--- config.mk ---
export PLATFORM = asap7
export DESIGN_NAME = riscv_trace_buffer
export DESIGN_NICKNAME = d
export VERILOG_FILES = /design/src/rtl/riscv_trace_buffer.sv
export SDC_FILE = /design/constraint.sdc
export NUM_CORES = 2
export LEC_CHECK = 0
export ABC_AREA = 1
export BUFFER_PORTS_ARGS = -buffer_cell BUFx2_ASAP7_75t_R
export CORE_MARGIN = 1
export CORE_UTILIZATION = 35
export CORNER = WC
export CTS_BUF_LIST = BUFx8_ASAP7_75t_R
export DETAILED_ROUTE_END_ITERATION = 6
export SYNTH_ARGS = -nofsm -noshare
export SYNTH_HDL_FRONTEND = slang
export SYNTH_SLANG_ARGS = --single-unit
--- constraint.sdc ---
# times in ps, capacitances in fF
create_clock -name clk_i -period 1670 [get_ports clk_i]
set_clock_uncertainty 20 [all_clocks]
set_input_delay 167 -clock clk_i [delete_from_list [all_inputs] [get_ports clk_i]]
set_output_delay 167 -clock clk_i [all_outputs]
set_load 5 [all_outputs]
--- src/rtl/riscv_trace_buffer.sv ---
// Retire-trace capture buffer: circular history, trigger/post-capture freeze, oldest-first drain.
// Optional per-entry timestamps are built when TRACE_TIMESTAMP_EN is defined.

module riscv_trace_lane (
  input  logic        vld,
  input  logic        trig_en,
  input  logic [31:0] pc,
  input  logic [31:0] trig_pc,
  output logic        hit
);
  assign hit = vld & trig_en & (pc == trig_pc);
endmodule

module riscv_trace_buffer #(
  parameter int LANES = 2,
  parameter int DEPTH = 32,
  parameter int TS_W  = 16
) (
  input  logic                     clk_i,
  input  logic                     rst_ni,
  input  logic [LANES-1:0]         retire_valid_i,
  input  logic [32*LANES-1:0]      retire_pc_i,
  input  logic [32*LANES-1:0]      retire_instr_i,
  input  logic                     arm_i,
  input  logic                     trig_en_i,
  input  logic [31:0]              trig_pc_i,
  input  logic                     force_trig_i,
  input  logic [$clog2(DEPTH):0]   post_cnt_i,
  output logic                     rd_valid_o,
  input  logic                     rd_ready_i,
  output logic [31:0]              rd_pc_o,
  output logic [31:0]              rd_instr_o,
  output logic [TS_W-1:0]          rd_ts_o,
  output logic [1:0]               state_o,
  output logic                     wrapped_o,
  output logic [$clog2(DEPTH):0]   count_o
);
  localparam int AW = $clog2(DEPTH);
  localparam int CW = AW + 1;
  localparam logic [CW:0] DEPTH_S = (CW+1)'(DEPTH);

  typedef enum logic [1:0] {IDLE = 2'd0, ARMED = 2'd1, POST = 2'd2, FROZEN = 2'd3} state_e;
  typedef struct packed {
    logic [31:0] pc;
    logic [31:0] instr;
  } entry_t;

  state_e                    state_q;
  logic [AW-1:0]             wr_ptr_q, rd_ptr_q;
  logic [CW-1:0]             count_q, post_q;
  logic                      wrapped_q;
  entry_t                    mem [DEPTH];

  logic [LANES-1:0]          hit, we;
  logic [LANES-1:0][AW-1:0]  off;
  logic [CW-1:0]             n_wr;
  logic [CW:0]               sum, excess;
  logic                      trig, ovf, rd_fire;

  for (genvar k = 0; k < LANES; k++) begin : g_lane
    riscv_trace_lane u_lane (
      .vld     (retire_valid_i[k]),
      .trig_en (trig_en_i),
      .pc      (retire_pc_i[32*k +: 32]),
      .trig_pc (trig_pc_i),
      .hit     (hit[k])
    );
  end

  // Compact valid lanes in program order; in POST only the remaining budget is kept.
  always_comb begin
    we   = '0;
    off  = '0;
    n_wr = '0;
    for (int k = 0; k < LANES; k++) begin
      if (retire_valid_i[k] && !arm_i &&
          (state_q == ARMED || (state_q == POST && n_wr < post_q))) begin
        we[k]  = 1'b1;
        off[k] = n_wr[AW-1:0];
        n_wr   = n_wr + CW'(1);
      end
    end
  end

  assign trig    = (state_q == ARMED) && (force_trig_i || (|hit));
  assign sum     = {1'b0, count_q} + {1'b0, n_wr};
  assign ovf     = sum > DEPTH_S;
  assign excess  = sum - DEPTH_S;
  assign rd_fire = rd_valid_o & rd_ready_i;

  always_ff @(posedge clk_i or negedge rst_ni) begin
    if (!rst_ni) begin
      state_q   <= IDLE;
      wr_ptr_q  <= '0;
      rd_ptr_q  <= '0;
      count_q   <= '0;
      post_q    <= '0;
      wrapped_q <= 1'b0;
    end else if (arm_i) begin
      state_q   <= ARMED;
      wr_ptr_q  <= '0;
      rd_ptr_q  <= '0;
      count_q   <= '0;
      post_q    <= '0;
      wrapped_q <= 1'b0;
    end else begin
      case (state_q)
        ARMED, POST: begin
          wr_ptr_q <= wr_ptr_q + n_wr[AW-1:0];
          // Overflow drops the oldest entries so the window always ends at the newest write.
          if (ovf) begin
            rd_ptr_q  <= rd_ptr_q + excess[AW-1:0];
            count_q   <= DEPTH_S[CW-1:0];
            wrapped_q <= 1'b1;
          end else begin
            count_q <= sum[CW-1:0];
          end
          if (state_q == ARMED) begin
            if (trig) begin
              post_q  <= post_cnt_i;
              state_q <= (post_cnt_i == '0) ? FROZEN : POST;
            end
          end else begin
            post_q <= post_q - n_wr;
            if (post_q == n_wr) state_q <= FROZEN;
          end
        end
        FROZEN: begin
          if (rd_fire) begin
            rd_ptr_q <= rd_ptr_q + AW'(1);
            count_q  <= count_q - CW'(1);
          end
        end
        default: ;
      endcase
    end
  end

`ifdef TRACE_TIMESTAMP_EN
  logic [TS_W-1:0] ts_q;
  logic [TS_W-1:0] ts_mem [DEPTH];

  always_ff @(posedge clk_i or negedge rst_ni) begin
    if (!rst_ni) ts_q <= '0;
    else         ts_q <= ts_q + TS_W'(1);
  end

  always_ff @(posedge clk_i) begin
    for (int k = 0; k < LANES; k++)
      if (we[k]) ts_mem[wr_ptr_q + off[k]] <= ts_q;
  end

  assign rd_ts_o = ts_mem[rd_ptr_q];
`else
  assign rd_ts_o = '0;
`endif

  always_ff @(posedge clk_i) begin
    for (int k = 0; k < LANES; k++)
      if (we[k]) mem[wr_ptr_q + off[k]] <= '{pc: retire_pc_i[32*k +: 32], instr: retire_instr_i[32*k +: 32]};
  end

  assign rd_valid_o = (state_q == FROZEN) && (count_q != '0);
  assign rd_pc_o    = mem[rd_ptr_q].pc;
  assign rd_instr_o = mem[rd_ptr_q].instr;
  assign state_o    = state_q;
  assign wrapped_o  = wrapped_q;
  assign count_o    = count_q;
endmodule

Word-level counts from Yosys, hierarchy flattened
Memories as Yosys holds them, arrays and structs flattened. Index checks and enable logic that the tools add are counted.

Add/subtract/negate cells: 9. Multiply operators: 0. Divide/modulo/power cells: 0. Order comparisons: 3. Equality and inequality tests: 9. Shifts and indexed selects: 0. Muxes and demuxes: 32. Bitwise operators: 5. Reduce and logical (&&, ||, !) cells: 25.

Operators by type and width (count): == test 32 bit (2); 2-to-1 mux 6 bit (8); 2-to-1 mux 5 bit (6); adder 5 bit (3); one-hot mux 6 bit (2 select lines) (1); 2-to-1 mux 1 bit (11); 2-to-1 mux 2 bit (5); one-hot mux 5 bit (2 select lines) (1); != test 3 bit (second input constant) (3); logical AND 1 bit (8); adder 6 x 6 -> 7 bit (1); > comparator 7 x 6 -> 1 bit (second input constant) (1); adder 6 x 1 -> 6 bit (second input constant) (1); == test 6 bit (1); zero test 6 bit (1); < comparator 1 x 6 -> 1 bit (first input constant) (1); < comparator 6 bit (1); AND reduction 2 bit (3); AND reduction 3 bit (2); nonzero test 3 bit (2); nonzero test 6 bit (1); subtractor 6 x 1 -> 6 bit (second input constant) (1); subtractor 6 bit (1); adder 5 x 1 -> 5 bit (second input constant) (1); other kinds (8) (17).

Register bits: 25. Latch bits: 0. Memory bits (writable): 2048. Bits in read-only memories: 0. Input port bits: 174. Output and inout port bits: 90. Memories kept: 1.

Memory list: mem (words 32, width 64, rd ports 1, clocked after Yosys merged registers in 0, write ports 2, RTL line 52) `entry_t mem [DEPTH];`.

Logic depth before layout (Yosys ltp)
Depth after elaboration: 16. Mapped depth: 20. Gate-level depth less buffers: 17.

Hierarchy
From an unflattened synthesis, not the netlist that was laid out.

Cells, all modules: 13606. Area, all modules: 1728.459 um^2.

Modules (own cells, without submodules): riscv_trace_buffer (instances 1, cells each 13392, area an instance 1708.863 um^2, seq. area each 606.674 um^2); riscv_trace_lane (instances 2, cells each 107, area an instance 9.798 um^2, seq. area each 0.000 um^2).

Worst setup path after synthesis
No wires, ideal clock.

Path type: input to register. Start point: input arm_i. End point: register rd_ptr_q[2]. Library setup time: 39.3 ps. Arrival time: 777.2 ps. Setup slack: 833.5 ps. Cell stages on the path: 14. Path through: BUFx6f > INVx3 > AND2x2 > NAND2x2 > NOR2x1 > BUFx2 > BUFx2 > FAx1 > NOR2x1 > FAx1 > INVx1 > FAx1 > OA21x2 > OAI22x1.

Word-level cells in the longest chain between the ends: 15. Elaborated cells on any way between the ends: 22. Those cells by class: add/sub: 4; order compare: 2; eq/ne: 2; mux: 5; reduce/logical: 9.

RTL lines: start: declaration (RTL line 24) `input logic arm_i,`; zero test 1 bit (RTL line 76) `if (retire_valid_i[k] && !arm_i &&`; logical AND 1 bit (2 in series) (RTL line 76); 2-to-1 mux 1 bit (RTL line 76); < comparator 6 bit (RTL line 77) `(state_q == ARMED || (state_q == POST && n_wr < post_q))) begin`; logical AND 1 bit (RTL line 77); logical OR 1 bit (RTL line 77); logical AND 1 bit (RTL line 76); 2-to-1 mux 6 bit (RTL line 76); adder 6 x 6 -> 7 bit (RTL line 86) `assign sum = {1'b0, count_q} + {1'b0, n_wr};`; subtractor 5 x 1 -> 5 bit (RTL line 88) `assign excess = sum - DEPTH_S;`; adder 5 bit (RTL line 112) `rd_ptr_q <= rd_ptr_q + excess[AW-1:0];`; 2-to-1 mux 5 bit (RTL line 111) `if (ovf) begin`; one-hot mux 5 bit (2 select lines) (RTL line 107) `case (state_q)`; 2-to-1 mux 5 bit (RTL line 99) `end else if (arm_i) begin`; end signal: assignment (RTL line 112); end signal: assignment (RTL line 130) `rd_ptr_q <= rd_ptr_q + AW'(1);`; end: declaration (RTL line 49) `logic [AW-1:0] wr_ptr_q, rd_ptr_q;`.

Several ways; a longest one is shown, not always the timed one. The select of a mux whose other input is x is not followed. A chain may end at the register's enable or synchronous reset.

Final worst setup path
Start point: register rd_ptr_q[0]. End point: output rd_pc_o[21].

Word-level cells in the longest chain between the ends: 1.

RTL lines: memory read (32 x 64 bit); end: declaration (RTL line 31) `output logic [31:0] rd_pc_o,`.

No other way between the ends.

==> flow_summary.yaml <==
status:
  status: "complete, but fails checks"
  violations: "max-slew violations"
cells_and_area:
  area_delta_synth_final_pct: 2.126
  drive_gt1_frac: 0.2389
  nNetsFinal: 12850
  n_antenna_cell: 0
  post-route-util: 0.3588
setup_path:
  crit_type: "register to primary output"
  reg2reg_depth: 14
  crit_path_max_fanout: 53
  worst_setup_path_start_kind: "register"
  rr_endpoint: "mem[17][29]"
  r2r-start: "state_o[0]"
  cp.arrival_ps: 1217
  critPathCaptureType: "primary output"
  r2r_slack_ps: 507
  cp_data_required_time_ps: 1483
  cp-startpoint: "rd_ptr_q[0]"
die:
  dieArea_um2: 5007
  fp.coreArea_um2: 4711
  die_h_um: 70.76
  pin_count: 264
  fp.dieW_um: 70.76
  row_count: 254
  initial_core_util: 0.3513
sta:
  worst_pin_slew_ps: 340.9
  layout_min_cycle_time_ps: 1404
  fin_hold_ws_ps: 23.68
  finalSetupViolations: 0
  rsz0062_at_grt: "no"
  drv_slew: 14
  fmax_mhz: 712.5
  max-slew-margin-rel: -0.06536
  layout_setup_ws_ps: 266.4
  min_period_over_period: 0.8405
  hold_violations: 0
  fin_tns_setup_ps: 0
route:
  wl_m4_mm: 10.35
  num_vias: 137200
  drc_errors: 0
  drt_iter0_markers: 3274
  wirelength_mm: 63.17
  wl_m2_mm: 21.37
  drt_pre_antenna_iters: 7
  routedWlPerCell_um: 4.638
  wl_m3_mm: 29.01
  postRouteAntennaNets: 0
  vias_per_cell: 10.08
power:
  power_leakage_uw: 22.20
  p_per_area_nw_per_um2: 2266
  intPower_uw: 2456
  seqPwrFrac: 0.358
  p_sw_frac: 0.3529
  power_uw: 3830
  power_frac_comb: 0.379
  p_sw_uw: 1351
  vdd_drop_max_mv: 1.269
  p_clk_frac: 0.262
global_routing:
  grt_pass1_vias: 111300
  grt_pass1_wl_mm: 83.99
  grt.overflow.total: 0
  grt_max_degree: 92
  grtUsageTotal: 0.1435
hold_path:
  hold_path.class: "input port to register"
  hold_start: "retire_pc_i[36]"
  hold_depth: 3
  whs_endpoint: "mem[0][36]"
clock_tree:
  cts_made_buffers: 277
  postCtsSetupBuffers: 0
  cts.clk_slew.worst_paths_ps: 21
  cts_buffer_depth: 4
  insertion_delay_ps: 192
  numClockSinks: 2073
  cts_hold_buf: 75
  root_buffer: "BUFx8"
  cts_tree: "done"
  post_cts_resize_count: 0
  cts_max_level: 5
synthesis:
  ys_types: 46
  synth_cells: 13160
  async_reset_ff_frac: 0.01206
  ys_warn_count: 1
  seq_area_frac_synth: 0.3666
  syn_area_um2: 1655
  synth_seq_cells: 2073
  synth_area_leaders: "DFFHQNx1 36%, AO21x1 11%, OAI21x1 6.3%"
  synth.avg_cell_area_um2: 0.1258
  yosysTopAreaCellShare: 0.3609
  synth_flop_cell: "DFFHQNx1"
  yosys.area.top_type: "DFFHQNx1"
flow_run:
  drv_cap: 0
place:
  pre_cts_slack_ps: 468.4
  place_congestion: 0.6036
  io_buffers: 247
  dp_hpwl_mm: 36.99
[critical path, stage by stage, from the launching register on]
cell and delay [ps]:
DFFASRHQNx1 102, BUFx5 98, NOR2x1 133, BUFx3 88
INVx4 85, BUFx5 125, OAI21x1 36, AO221x1 52
OA211x2 56, OA21x2 39, AO21x1 55, BUFx2 57
[layout make-up]
cell class                 instances  area [µm²]
fill                           22400        3021
multi-input combinational       8276       874.9
sequential                      2073       606.7
timing repair buffer             725       61.48
clock buffer                     342       59.84
inverter                        1273       56.61
tap                              764       22.28
clock inverter                   127       6.328
tie                               41       1.793
[cells by family (layout without fill, tap and decap cells)]
family                   after synthesis  in the layout  share of synthesized area
AO/OA/AOI/OAI                       5817           5817                     0.3935
adder cells (fa/ha/maj)                4              4                  0.0004934
other                                  2             41                 0.00005287
AND/OR/NAND/NOR                     2378           2378                     0.1273
flip-flops                          2073           2073                     0.3666
XOR/XNOR                              77             77                   0.007463
buffers and inverters               2805           2467                     0.1046
[flip-flops by register name, summed over array words and instances, names as in the netlist]
register	flops
count_o	6
wr_ptr_q	5
state_o	2
wrapped_o	1
post_q	6
mem	2048
rd_ptr_q	5
[per-layer routing]
| layer | global-route usage | up-vias | part of all wire |
|---|---|---|---|
| M1 | - | 44590 | - |
| M2 | 0.3252 | 77360 | 0.34 |
| M3 | 0.2824 | 13500 | 0.46 |
| M4 | 0.06156 | 1709 | 0.16 |
| M5 | 0.03104 | 83 | 0.036 |
| M6 | 0.002721 | 4 | 0.0029 |
| M7 | 0 | - | 0.000095 |
[through the flow]
step | instance area, µm² | instances
3_3_place_gp | 1618 | 13080
3_5_place_dp | 1618 | 13080
5_1_grt | 1690 | 13620
6_report | 1690 | 13620
2_1_floorplan | 1656 | 13200
4_1_cts | 1689 | 13620
[cell usage after synthesis, types with 25 or more instances]
| library cell | count |
|---|---|
| OA211x2 | 182 |
| BUFx3 | 178 |
| OAI22x1 | 104 |
| AOI221x1 | 96 |
| OA21x2 | 851 |
| NOR2x1 | 286 |
| DFFASRHQNx1 | 25 |
| AO221x1 | 361 |
| AND2x2 | 572 |
| OAI21x1 | 893 |
| AO21x1 | 2134 |
| AO22x1 | 89 |
| DFFHQNx1 | 2048 |
| OR3x1 | 543 |
| XOR2x2 | 27 |
| OA22x2 | 239 |
| NAND2x1 | 871 |
| AOI21x1 | 216 |
| AOI22x1 | 584 |
| AND5x1 | 31 |
| AND3x1 | 38 |
| BUFx2 | 1319 |
| XNOR2x2 | 50 |
| AO32x1 | 68 |
| INVx1 | 1261 |
[cell usage in the layout (no fill, tap or decap), types with 216 or more instances in the layout]
master,netlist,layout
NAND2x1,871,871
OA22x2,239,239
NOR2x1,286,286
AOI22x1,584,584
BUFx2,1319,501
INVx1,1261,1341
AND2x2,572,572
OAI21x1,893,893
DFFHQNx1,2048,2048
AO221x1,361,361
OA21x2,851,851
OR3x1,543,543
BUFx8,0,342
AOI21x1,216,216
AO21x1,2134,2131
[power by group through the flow]
stage               sequential, µW  clock [µW]  combinational, µW
detailed placement            1410           0               1430
finish                        1370        1000               1450
floorplan                     1400           0               1150
CTS                           1370         996               1440
global route                  1380        1040               1500
global placement              1410           0               1430
[worst max-delay path by stage]
stage,to,slack (ps),cells after the start
2_1_floorplan,rd_ptr_q[2],833,14
3_3_place_gp,mem[18][6],484,13
3_5_place_dp,mem[18][17],468,13
4_1_cts,rd_pc_o[21],286,11
5_1_grt,rd_pc_o[21],248,11
6_report,rd_pc_o[21],266,11
No activity file was read; power rests on OpenSTA's default activity.
